==> src/rtl/microbot_nav_fsm.sv <==
// Navigation controller: debounced obstacle sensors feed a six-state motion FSM
// with timed back-off, turn timeout and stuck detection, driving two PWM'd H-bridges.
module microbot_nav_fsm #(
  parameter int DEBOUNCE_CYCLES = 4,
  parameter int PWM_WIDTH       = 8,
  parameter int BACKUP_CYCLES   = 16,
  parameter int TURN_TIMEOUT    = 64,
  parameter int MAX_RETRIES     = 3
) (
  input  logic                 clk,
  input  logic                 rst_n,
  input  logic                 en,
  input  logic                 f_sensor,
  input  logic                 l_sensor,
  input  logic                 r_sensor,
  input  logic [PWM_WIDTH-1:0] speed,
  output logic                 motor_a_fwd,
  output logic                 motor_a_rev,
  output logic                 motor_b_fwd,
  output logic                 motor_b_rev,
  output logic [2:0]           state_o,
  output logic                 stuck
);

  localparam int DB_W = (DEBOUNCE_CYCLES > 1) ? $clog2(DEBOUNCE_CYCLES) : 1;
  localparam int TT_W = $clog2(TURN_TIMEOUT);
  localparam int BK_W = (BACKUP_CYCLES > 1) ? $clog2(BACKUP_CYCLES) : 1;
  localparam int RT_W = $clog2(MAX_RETRIES + 1);

  typedef enum logic [2:0] {
    ST_STANDBY = 3'd0,
    ST_FORWARD = 3'd1,
    ST_RIGHT   = 3'd2,
    ST_LEFT    = 3'd3,
    ST_BACKUP  = 3'd4,
    ST_STUCK   = 3'd5
  } state_t;

  logic [2:0] w_raw;
  logic [2:0] w_filt;

  assign w_raw = {r_sensor, l_sensor, f_sensor};

  // One debounce filter per sensor: bit 0 front, bit 1 left, bit 2 right.
  genvar gi;
  generate
    for (gi = 0; gi < 3; gi++) begin : g_db
      logic [DB_W-1:0] r_cnt;
      logic            r_filt;

      always_ff @(posedge clk) begin
        if (!rst_n) begin
          r_cnt  <= '0;
          r_filt <= 1'b0;
        end else if (w_raw[gi] != r_filt) begin
          if (r_cnt == DB_W'(DEBOUNCE_CYCLES - 1)) begin
            r_filt <= w_raw[gi];
            r_cnt  <= '0;
          end else begin
            r_cnt <= r_cnt + DB_W'(1);
          end
        end else begin
          r_cnt <= '0;
        end
      end

      assign w_filt[gi] = r_filt;
    end
  endgenerate

  logic w_fs, w_ls, w_rs;
  assign w_fs = w_filt[0];
  assign w_ls = w_filt[1];
  assign w_rs = w_filt[2];

  state_t          r_state, w_state_next, w_decide;
  logic [TT_W-1:0] r_turn_cnt, w_turn_next;
  logic [BK_W-1:0] r_bk_cnt, w_bk_next;
  logic [RT_W-1:0] r_retry, w_retry_next;
  logic [PWM_WIDTH-1:0] r_pwm_cnt;

  always_comb begin
    w_decide = ST_BACKUP;
    if (!w_fs && (w_ls == w_rs))     w_decide = ST_FORWARD;
    else if (w_ls && !w_rs)          w_decide = ST_RIGHT;
    else if (!w_ls && w_rs)          w_decide = ST_LEFT;
    else if (w_fs && !w_ls && !w_rs) w_decide = ST_RIGHT;
  end

  // The hold condition of FORWARD/RIGHT/LEFT is exactly "decide() picks this state".
  always_comb begin
    w_state_next = r_state;
    w_turn_next  = '0;
    w_bk_next    = '0;
    w_retry_next = r_retry;
    if (!en) begin
      w_state_next = ST_STANDBY;
      w_retry_next = '0;
    end else begin
      case (r_state)
        ST_STANDBY: w_state_next = w_decide;
        ST_FORWARD: w_state_next = w_decide;
        ST_RIGHT, ST_LEFT: begin
          if (r_turn_cnt == TT_W'(TURN_TIMEOUT - 1)) begin
            w_state_next = ST_BACKUP;
          end else if (w_decide == r_state) begin
            w_state_next = r_state;
            w_turn_next  = r_turn_cnt + TT_W'(1);
          end else begin
            w_state_next = w_decide;
          end
        end
        ST_BACKUP: begin
          if (r_retry == RT_W'(MAX_RETRIES)) begin
            w_state_next = ST_STUCK;
          end else if (r_bk_cnt == BK_W'(BACKUP_CYCLES - 1)) begin
            w_state_next = ST_STANDBY;
          end else begin
            w_state_next = ST_BACKUP;
            w_bk_next    = r_bk_cnt + BK_W'(1);
          end
        end
        ST_STUCK:   w_state_next = ST_STUCK;
        default:    w_state_next = ST_STANDBY;
      endcase
      if (w_state_next == ST_BACKUP && r_state != ST_BACKUP) begin
        w_retry_next = r_retry + RT_W'(1);
      end
      if (w_state_next == ST_FORWARD) begin
        w_retry_next = '0;
      end
    end
  end

  always_ff @(posedge clk) begin
    if (!rst_n) begin
      r_state    <= ST_STANDBY;
      r_turn_cnt <= '0;
      r_bk_cnt   <= '0;
      r_retry    <= '0;
    end else begin
      r_state    <= w_state_next;
      r_turn_cnt <= w_turn_next;
      r_bk_cnt   <= w_bk_next;
      r_retry    <= w_retry_next;
    end
  end

  // Direction is a pure function of one state, so fwd and rev can never overlap.
  logic [3:0] w_dir;
  logic       w_pwm_on;

  always_comb begin
    w_dir = 4'b0000;
    case (r_state)
      ST_FORWARD: w_dir = 4'b1010;
      ST_RIGHT:   w_dir = 4'b1001;
      ST_LEFT:    w_dir = 4'b0110;
      ST_BACKUP:  w_dir = 4'b0101;
      default:    w_dir = 4'b0000;
    endcase
  end

  assign w_pwm_on = (r_pwm_cnt < speed);

  always_ff @(posedge clk) begin
    if (!rst_n) begin
      r_pwm_cnt   <= '0;
      motor_a_fwd <= 1'b0;
      motor_a_rev <= 1'b0;
      motor_b_fwd <= 1'b0;
      motor_b_rev <= 1'b0;
      state_o     <= 3'd0;
      stuck       <= 1'b0;
    end else begin
      r_pwm_cnt   <= r_pwm_cnt + PWM_WIDTH'(1);
      motor_a_fwd <= w_dir[3] & w_pwm_on;
      motor_a_rev <= w_dir[2] & w_pwm_on;
      motor_b_fwd <= w_dir[1] & w_pwm_on;
      motor_b_rev <= w_dir[0] & w_pwm_on;
      state_o     <= r_state;
      stuck       <= (r_state == ST_STUCK);
    end
  end

endmodule

==> config.mk <==
export PLATFORM = ihp-sg13g2
export DESIGN_NAME = microbot_nav_fsm
export DESIGN_NICKNAME = d
export VERILOG_FILES = /design/src/rtl/microbot_nav_fsm.sv
export SDC_FILE = /design/constraint.sdc
export NUM_CORES = 1
export LEC_CHECK = 0
export BUFFER_PORTS_ARGS = -buffer_cell sg13g2_buf_2
export CAP_MARGIN = 20
export CORE_MARGIN = 20
export CORE_UTILIZATION = 25
export CTS_CLUSTER_SIZE = 6
export DETAILED_ROUTE_END_ITERATION = 10
export PLACE_DENSITY_LB_ADDON = 0.15
export SLEW_MARGIN = 40
export SYNTH_ARGS = -nofsm -noshare
export SYNTH_HDL_FRONTEND = slang
export SYNTH_SLANG_ARGS = --single-unit
==> constraint.sdc <==
create_clock -name clk -period 1.17 [get_ports clk]
set_input_delay 0.234 -clock clk [delete_from_list [all_inputs] [get_ports clk]]
set_output_delay 0.234 -clock clk [all_outputs]
set_load 0.01 [all_outputs]
==> summary.txt, run 1 <==
Yosys
  • Avg Inst Size Synth: approximately 18 um^2
  • Top cell type's share of synthesized area: 0.577
  • Post-synthesis sequential area ratio: 0.577
  • Synth Cell Area: about 0.0034 mm^2
  • Dominant cell type by area after synthesis: dfrbpq_1
  • Post-synth top flop: dfrbpq_1
  • Synthesis-stage register bit count: 40
  • Library cells used by synthesis: 27
  • Cells after Synth: 187
  • Most frequent cells after synthesis: dfrbpq_1 (40), nor2_1 (21), nand2_1 (16)
  • Largest cells by area after synthesis: dfrbpq_1 (58%), xnor2_1 (5.1%), nor2_1 (4.5%)
  • Yosys Warn Count: 1
  • Most numerous cell in the Yosys netlist: dfrbpq_1

Worst setup path
  • CP Launch Type: register
  • CP Data Required Time: around 1.3 ns
  • Worst Path Max Fanout: 6
  • CP Class: register to register
  • Worst Path Arrival: ~1.2 ns
  • CP Capture Type: register

Clock tree
  • H-tree depth: 3
  • Clk slew on worst S/H paths: roughly 0.04 ns
  • Clock Path Buffers: 2
  • Worst-skew pair later-pin latency: between 0.2 and 0.25 ns
  • CTS root buf: buf_4
  • # hold bufs at CTS: 0
  • CTS tree: done
  • Sink Count: 40
  • # resized after CTS: 0
  • TritonCTS Buffers: 9

Global routing
  • Initial antenna violation count: 0
  • First-pass GRT wire length: between 7 and 8 mm
  • Number of global-route vias before repair: roughly 1400
  • Largest net degree at the start of global routing: 9
  • Gr usage total: 0.0292
  • Grt ovf: 0

Timing
  • Slew headroom: 0.913
  • Final setup viols: 0
  • Max-fanout violation count: 0
  • Worst Tran Pin Value: approximately 0.22 ns
  • Slew Limit Fails: 0
  • TNS Setup: 0 ns
  • Final Hold Viols: 0
  • Unrepaired setup endpoints after global routing: false
  • Fin crit period: between 1 and 1.5 ns
  • Worst setup margin: 0.103 ns
  • Max frequency: roughly 940 MHz
  • Clock skew: approximately 0.0047 ns
  • Tcrit/Tclk final: 0.912

Drt
  • Total wire length: 4.69 mm
  • Post-route ant nets: 0
  • DRC: 0
  • Vias post-DR: approximately 1300
  • Drt wl/cell: 18.1 um
  • Drt initial violations: 36
  • Drt first pass iters: 4
  • DR vias/cell: 4.90

Die
  • Die height: about 160 um
  • Tap Count: 0
  • # IOs: 22
  • Full die area: roughly 0.025 mm^2
  • Die X: around 160 um
  • Area of the core: 0.0132 mm^2
  • Starting Density: 0.258
  • Cell Rows: 30

Final layout
  • Layout cell share with drive strength beyond 1: 0.120
  • Cell area after layout: 0.00402 mm^2
  • N_diodes: 0
  • Area grow syn2layout: 18.4%
  • Final-stage net count: between 200 and 300

Placement
  • Port Buf Inserts: 21
  • Gp weighted congestion: 0.470
  • Pre-CTS setup slack: approximately 0.11 ns
  • Area post-placement: just under 0.004 mm^2
  • Post-DP HPWL: roughly 3.7 mm

Pwr
  • Pint: 2.20 mW
  • Combinational power share: 0.035
  • Clock power frac: 0.224
  • Part of the power in registers: 0.741
  • Sw frac: 0.138
  • Pwr dens: between 600 and 700 mW/mm^2
  • Switch Pwr: ~350 uW
  • Lkg Pwr: between 500 and 600 nW
  • Worst VDD drop: between 0.003 and 0.004 V

Flow run
  • Max cap viols: 0

Hold path
  • Worst min-delay path class: input port to register

Run status
  • Status: finished clean
-- final timing paths --
kind                                       start                to  slack, ns  cells after the start
worst max-delay path               r_turn_cnt[0]        r_retry[1]       0.10                      6
worst min-delay path                       rst_n        state_o[0]       0.20                      2
worst max register to register     r_turn_cnt[0]        r_retry[1]       0.10                      6
worst min register to register  g_db[0].r_cnt[0]  g_db[0].r_cnt[0]       0.28                      1
-- logic make-up (layout without fill, tap and decap cells) --
logic type,Yosys count,in the layout,synth area share
xor gates and xnor gates,21,21,0.0897
and+or+nand+nor,97,97,0.251
muxes,3,3,0.0160
buffers and inverters,8,41,0.0150
AOI/OAI and AO/OA,17,17,0.0497
other,1,40,0.00214
DFF,40,40,0.577
-- critical path, stage by stage, from the launching register on --
cell,delay (ns)
dfrbpq_1,0.24
nand4_1,0.11
buf_2,0.11
o21ai_1,0.15
nand3_1,0.15
xnor2_1,0.10
and2_1,0.10
-- layer usage --
layer | vias up | wire (um) | GRT usage
Metal5 | - | 0 | 0
Metal4 | 0 | 18 | 0
Metal3 | 6 | 2190 | 0.0511
Metal2 | 507 | 2480 | 0.0672
Metal1 | 756 | - | -
-- layout by cell type, fill, tap and decap left out --
master    synthesis  routed
nand3b_1          1       1
inv_1             5       5
nor2_1           21      21
and4_1            2       2
xor2_1            9       9
nand2_1          16      16
nand4_1           4       4
buf_4             0       9
nor3_1            3       3
nand2b_1         10      10
nor4_1            2       2
xnor2_1          12      12
o21ai_1           5       5
nand3_1           9       9
a22oi_1           1       1
nor2b_1           9       9
a221oi_1          1       1
or2_1             2       2
buf_2             1      22
or4_1             1       1
mux2_1            3       3
and2_1           15      15
a21o_1            2       2
dfrbpq_1         40      40
a21oi_1           8       8
tiehi             1      40
buf_1             2       5
and3_1            2       2
-- power groups by stage --
stage / combinational (mW) / clock [mW] / sequential (mW)
6_report: 0.0887 / 0.572 / 1.89
3_5_place_dp: 0.0883 / 0 / 1.91
2_1_floorplan: 0.0564 / 0 / 1.91
3_3_place_gp: 0.0888 / 0 / 1.91
4_1_cts: 0.0887 / 0.606 / 1.89
5_1_grt: 0.103 / 0.657 / 1.89
-- flip-flops by register name, summed over array words and instances (netlist names), 2 cells and up --
name	cells
r_retry	2
state_o	3
r_pwm_cnt	8
g_db.r_cnt	6
r_turn_cnt	6
r_state	3
g_db.r_filt	3
r_bk_cnt	4
-- metrics by stage --
| stage | power, mW | cells | hold slack, ns | util |
|---|---|---|---|---|
| 3_5_place_dp | 2.00 | 249 | 0.269 | 0.295 |
| 2_1_floorplan | 1.97 | 226 | 0.255 | - |
| 6_report | 2.55 | 259 | 0.202 | 0.305 |
| 3_3_place_gp | 2.00 | 249 | 0.271 | 0.295 |
| 5_1_grt | 2.65 | 259 | 0.183 | 0.305 |
| 4_1_cts | 2.59 | 258 | 0.194 | 0.305 |
-- final cells by class --
class,count,area [um^2]
clock buffers,9,131
flip-flops and latches,40,1960
inverters,5,27.2
multi-input cells,138,1380
repair buffers,27,236
fillers,894,9150
tie cells,40,290
-- timing repair --
action,in CTS,in global routing
hold endpoints to repair,0,0
setup buffers,0,1
endpoints found under the setup margin,0,1
No activity file was read; power rests on OpenSTA's default activity.
==> run 2: changes to the inputs <==
Settings changed: RECOVER_POWER set to 100.
==> run 2 against run 1 <==
Net effect:
- hold slack gained 0.019 ns
- critical endpoint unchanged
- via count grew 0.32%
- critical path depth is the same
- combinational power shrank 1%
- global-route usage is the same
- cell area shrank 0.41%
- count of clock-buffer cells in the layout is the same
- first-iteration DRC count grew 2.8%
- clock skew is essentially flat
- largest cell class unchanged
==> summary.txt, run 2 (synthesized netlist as in run 1, its figures left out) <==
Drt
  • DR top layer: Metal4 (unchanged)
  • DR vias/cell: 4.92 (was 4.90)
  • WL Metal2: 2.48 mm (about the same)
  • Total wire length: 4.68 mm (was 4.69 mm)
  • Post-route ant nets: 0 (unchanged)
  • DRC: 0 (unchanged)
  • Drt wl/cell: 18.1 um (about the same)
  • Drt initial violations: 37 (was 36)
  • Drt first pass iters: 4 (unchanged)
  • Metal4 WL post-DR: 18 um (unchanged)
  • Metal3 WL: 2.18 mm (was 2.19 mm)
  • Vias post-DR: 1273 (was 1269)

Global routing
  • Gr usage total: 0.0292 (unchanged)
  • Largest net degree at the start of global routing: 9 (unchanged)
  • Number of global-route vias before repair: 1439 (unchanged)
  • First-pass GRT wire length: 7.85 mm (unchanged)
  • Initial antenna violation count: 0 (unchanged)
  • Grt ovf: 0 (unchanged)

Pwr
  • Lkg Pwr: 580 nW (about the same)
  • Pwr dens: 637 mW/mm^2 (was 634 mW/mm^2)
  • Worst VDD drop: 0.00305 V (was 0.00357 V)

Final layout
  • Multi-input logic area: 0.00138 mm^2 (unchanged)
  • Most flops, register: r_pwm_cnt (unchanged)
  • N_diodes: 0 (unchanged)
  • Final-stage net count: 275 (unchanged)
  • Filler cells: 901 (was 894)
  • Registers with the most flip-flops: r_pwm_cnt: 8 flops, g_db.r_cnt: 6 flops, r_turn_cnt: 6 flops (unchanged)
  • Largest register FFs: 8 (unchanged)
  • Layout cell share with drive strength beyond 1: 0.0849 (was 0.120)
  • Non-Filler Instances: 259 (unchanged)
  • Commonest cells after routing, fill and taps aside: dfrbpq_1 (40), tiehi (40), nor2_1 (21) (was dfrbpq_1 (40), tiehi (40), buf_2 (22))
  • Area grow syn2layout: 17.9% (was 18.4%)
  • Reg area: 0.00196 mm^2 (unchanged)

Die
  • Die X: 157 um (unchanged)
  • # IOs: 22 (unchanged)
  • Tap Count: 0 (unchanged)
  • Die height: 157 um (unchanged)
  • Area of the core: 0.0132 mm^2 (unchanged)
  • Cell Rows: 30 (unchanged)
  • Starting Density: 0.258 (unchanged)
  • Full die area: 0.0245 mm^2 (unchanged)

Timing
  • Slew Limit Fails: 0 (unchanged)
  • Max frequency: 938 MHz (about the same)
  • Max-fanout violation count: 0 (unchanged)
  • Slew headroom: 0.913 (about the same)
  • Final Hold Viols: 0 (unchanged)
  • Unrepaired setup endpoints after global routing: false (unchanged)
  • Worst Tran Pin Value: 0.219 ns (was 0.218 ns)
  • Tcrit/Tclk final: 0.912 (about the same)
  • Clock skew: 0.00475 ns (was 0.00474 ns)
  • Fin crit period: 1.07 ns (about the same)
  • TNS Setup: 0 ns (unchanged)
  • Final setup viols: 0 (unchanged)

Clock tree
  • CTS tree: done (unchanged)
  • Clock Path Buffers: 2 (unchanged)
  • Clk slew on worst S/H paths: 0.04 ns (about the same)
  • # resized after CTS: 0 (unchanged)
  • # hold bufs at CTS: 0 (unchanged)
  • Worst-skew pair later-pin latency: 0.22 ns (about the same)
  • CTS root buf: buf_4 (unchanged)
  • H-tree depth: 3 (unchanged)
  • TritonCTS Buffers: 9 (unchanged)
  • Post-CTS setup buffers: 0 (unchanged)
  • Sink Count: 40 (unchanged)

Worst setup path
  • Worst Path Max Fanout: 6 (unchanged)
  • CP Class: register to register (unchanged)
  • CP Capture Type: register (unchanged)
  • CP Cell Sequence: nand4_1, buf_2, o21ai_1, nand3_1, xnor2_1, and2_1 (unchanged)
  • Crit path max-delay family: simple AND/OR/NAND/NOR gates (unchanged)
  • R2R cell count: 6 (unchanged)
  • Critical path depth: 6 (unchanged)
  • Worst Path Arrival: 1.17 ns (about the same)
  • CP Data Required Time: 1.28 ns (about the same)
  • Critical path's slowest cell: dfrbpq_1 (unchanged)
  • CP Launch Type: register (unchanged)
  • Worst stage delay on the critical path: 0.24 ns (about the same)
  • CP Buf/Inv Count: 1 (unchanged)

Hold path
  • Worst min-delay path class: input port to register (unchanged)
  • Hold Path Cell Cnt: 2 (unchanged)

Run status
  • Status: finished clean (unchanged)

Flow run
  • Max cap viols: 0 (unchanged)

Placement
  • Gp weighted congestion: 0.470 (unchanged)
  • Post-DP HPWL: 3.66 mm (unchanged)
  • Placed cell count: 249 (unchanged)
  • Port Buf Inserts: 21 (unchanged)
==> run 2: path summary, 6_finish.rpt <==
check	from	endpoint	slack, ns
setup reg to reg	r_turn_cnt[0]	r_retry[1]	0.10
hold reg to reg	g_db[0].r_cnt[0]	g_db[0].r_cnt[0]	0.28
hold / removal	rst_n	state_o[0]	0.22
setup / recovery	r_turn_cnt[0]	r_retry[1]	0.10
==> run 2: routing by layer <==
| metal | up-vias | global-route usage |
|---|---|---|
| Metal1 | 756 | - |
| Metal5 | - | 0 |
| Metal4 | 0 | 0 |
| Metal2 | 511 | 0.0672 |
| Metal3 | 6 | 0.0511 |
==> run 2: area by class of cell <==
type,count,share of cell area
clock buffers,9,0.0326
multi-input cells,138,0.344
inverters,5,0.00679
repair buffers,27,0.0548
tie cells,40,0.0725
flip-flops and latches,40,0.489
==> run 2: where the power goes <==
group	switching, mW	internal (mW)
registers	0.0155	1.88
logic	0.0473	0.0403
clock network	0.289	0.282
total	0.352	2.20
==> run 2: metrics by stage <==
stage / setup WS [ns] / area (um^2) / utilization / hold WS (ns) / power (mW)
floorplan: 0.247 / 3680 / - / 0.255 / 1.97
global placement: 0.105 / 3880 / 0.295 / 0.271 / 2.00
detailed placement: 0.107 / 3880 / 0.295 / 0.269 / 2.00
CTS: 0.0856 / 4010 / 0.305 / 0.194 / 2.59
global route: 0.00987 / 4010 / 0.304 / 0.211 / 2.65
finish: 0.103 / 4010 / 0.304 / 0.222 / 2.55
==> run 3: changes to the inputs <==
Settings changed: ABC_CLOCK_PERIOD_IN_PS set to 1170, PLACE_DENSITY set to 0.43, PLACE_DENSITY_LB_ADDON 0.15 to not set.
==> run 3 against run 2 <==
Net effect:
- maximum frequency is 1.9% higher
- critical path type unchanged
- critical endpoint unchanged
- largest power group unchanged
- setup slack better by 0.019 ns
- sequential power about the same
- via count increased by 0.24%
==> summary.txt, run 3 (synthesized netlist as in run 1, its figures left out) <==
Run status
  • Status: finished clean (unchanged)

Placement
  • Post-DP HPWL: 3.69 mm (was 3.66 mm)
  • Pre-CTS setup slack: 0.130 ns (was 0.107 ns)
  • Placed cell count: 252 (was 249)
  • Port Buf Inserts: 21 (unchanged)
  • Gp weighted congestion: 0.472 (was 0.470)
  • Area post-placement: 0.00390 mm^2 (was 0.00388 mm^2)

Pwr
  • Tot Pwr: 2.56 mW (was 2.55 mW)
  • Worst VDD drop: 0.00443 V (was 0.00305 V)
  • Lkg Pwr: 583 nW (was 580 nW)
  • Pwr dens: 637 mW/mm^2 (about the same)

Timing
  • Unrepaired setup endpoints after global routing: false (unchanged)
  • Final Hold Viols: 0 (unchanged)
  • Clock skew: 0.00564 ns (was 0.00475 ns)
  • Fin crit period: 1.05 ns (was 1.07 ns)
  • Final setup viols: 0 (unchanged)
  • TNS Setup: 0 ns (unchanged)
  • Min Hold Slack: 0.226 ns (was 0.222 ns)
  • Max-fanout violation count: 0 (unchanged)
  • Worst Tran Pin Value: 0.211 ns (was 0.219 ns)
  • Max frequency: 955 MHz (was 938 MHz)
  • Slew Limit Fails: 0 (unchanged)
  • Worst setup margin: 0.123 ns (was 0.103 ns)
  • Slew headroom: 0.916 (was 0.913)
  • Tcrit/Tclk final: 0.895 (was 0.912)

Final layout
  • Commonest cells after routing, fill and taps aside: dfrbpq_1 (40), tiehi (40), nor2_1 (21) (unchanged)
  • Non-Filler Instances: 261 (was 259)
  • Core Util, Final: 0.305 (was 0.304)
  • Registers with the most flip-flops: r_pwm_cnt: 8 flops, g_db.r_cnt: 6 flops, r_turn_cnt: 6 flops (unchanged)
  • Most flops, register: r_pwm_cnt (unchanged)
  • Layout cell share with drive strength beyond 1: 0.0805 (was 0.0849)
  • Area grow syn2layout: 18.3% (was 17.9%)
  • Cell area after layout: 0.00402 mm^2 (was 0.00401 mm^2)
  • N_diodes: 0 (unchanged)
  • Final-stage net count: 277 (was 275)
  • Largest register FFs: 8 (unchanged)

Global routing
  • Initial antenna violation count: 0 (unchanged)
  • Largest net degree at the start of global routing: 9 (unchanged)
  • Gr usage total: 0.0303 (was 0.0292)
  • First-pass GRT wire length: 8.06 mm (was 7.85 mm)
  • Number of global-route vias before repair: 1445 (was 1439)
  • Grt ovf: 0 (unchanged)

Clock tree
  • Post-CTS setup buffers: 0 (unchanged)
  • CTS tree: done (unchanged)
  • TritonCTS Buffers: 9 (unchanged)
  • CTS root buf: buf_4 (unchanged)
  • Clk slew on worst S/H paths: 0.04 ns (about the same)
  • Worst-skew pair later-pin latency: 0.23 ns (was 0.22 ns)
  • H-tree depth: 3 (unchanged)
  • # resized after CTS: 0 (unchanged)
  • Sink Count: 40 (unchanged)
  • Clock Path Buffers: 2 (unchanged)
  • # hold bufs at CTS: 0 (unchanged)

Die
  • Die X: 157 um (unchanged)
  • Starting Density: 0.258 (unchanged)
  • Full die area: 0.0245 mm^2 (unchanged)
  • Tap Count: 0 (unchanged)
  • Die height: 157 um (unchanged)
  • Area of the core: 0.0132 mm^2 (unchanged)
  • # IOs: 22 (unchanged)
  • Cell Rows: 30 (unchanged)

Worst setup path
  • CP Data Required Time: 1.28 ns (about the same)
  • CP Launch Type: register (unchanged)
  • CP Capture Type: register (unchanged)
  • Worst Path Max Fanout: 6 (unchanged)
  • Worst Path Arrival: 1.16 ns (was 1.17 ns)
  • CP Class: register to register (unchanged)

Drt
  • Total wire length: 4.74 mm (was 4.68 mm)
  • DR vias/cell: 4.89 (was 4.92)
  • Drt wl/cell: 18.1 um (about the same)
  • Vias post-DR: 1276 (was 1273)
  • Post-route ant nets: 0 (unchanged)
  • Drt first pass iters: 4 (unchanged)
  • Drt initial violations: 34 (was 37)
  • DRC: 0 (unchanged)

Flow run
  • Max cap viols: 0 (unchanged)

Hold path
  • Worst min-delay path class: input port to register (unchanged)
run 3: cell types whose count changed in the layout (fill, tap and decap cells not counted):
| cell | delta |
|---|---|
| buf_1 | +3 |
| buf_2 | -1 |
run 3: worst paths after layout:
path,startpoint,slack (ns),cells past startpoint,to
max reg2reg,r_turn_cnt[0],0.12,5,r_retry[1]
min reg2reg,g_db[1].r_cnt[0],0.28,1,g_db[1].r_cnt[0]
max,r_turn_cnt[0],0.12,5,r_retry[1]
min,en,0.23,3,r_bk_cnt[3]
run 3: critical path, cell delays in order, from the launching register on:
cell and delay, ns:
dfrbpq_1 0.24, nand4_1 0.16, o21ai_1 0.19, nand3_1 0.15, xnor2_1 0.09, and2_1 0.09
run 3: area by class of cell:
cell class	count	area, um^2
tie cells	40	290
inverters	5	27.2
repair buffers	29	232
fillers	884	9150
flip-flops and latches	40	1960
multi-input cells	138	1380
clock buffers	9	131
run 3: per-layer routing:
metal | vias up | wire (um) | track usage | share of wire
Metal1 | 763 | - | - | -
Metal2 | 513 | 2670 | 0.0760 | 0.56
Metal3 | 0 | 2070 | 0.0484 | 0.44
Metal4 | 0 | 0 | 0 | 0
Metal5 | - | 0 | 0 | 0
run 3: power by group:
group,total (mW),internal [mW],switching [mW]
logic,0.0889,0.0413,0.0476
registers,1.89,1.88,0.0158
clock network,0.580,0.282,0.298
total,2.56,2.20,0.361
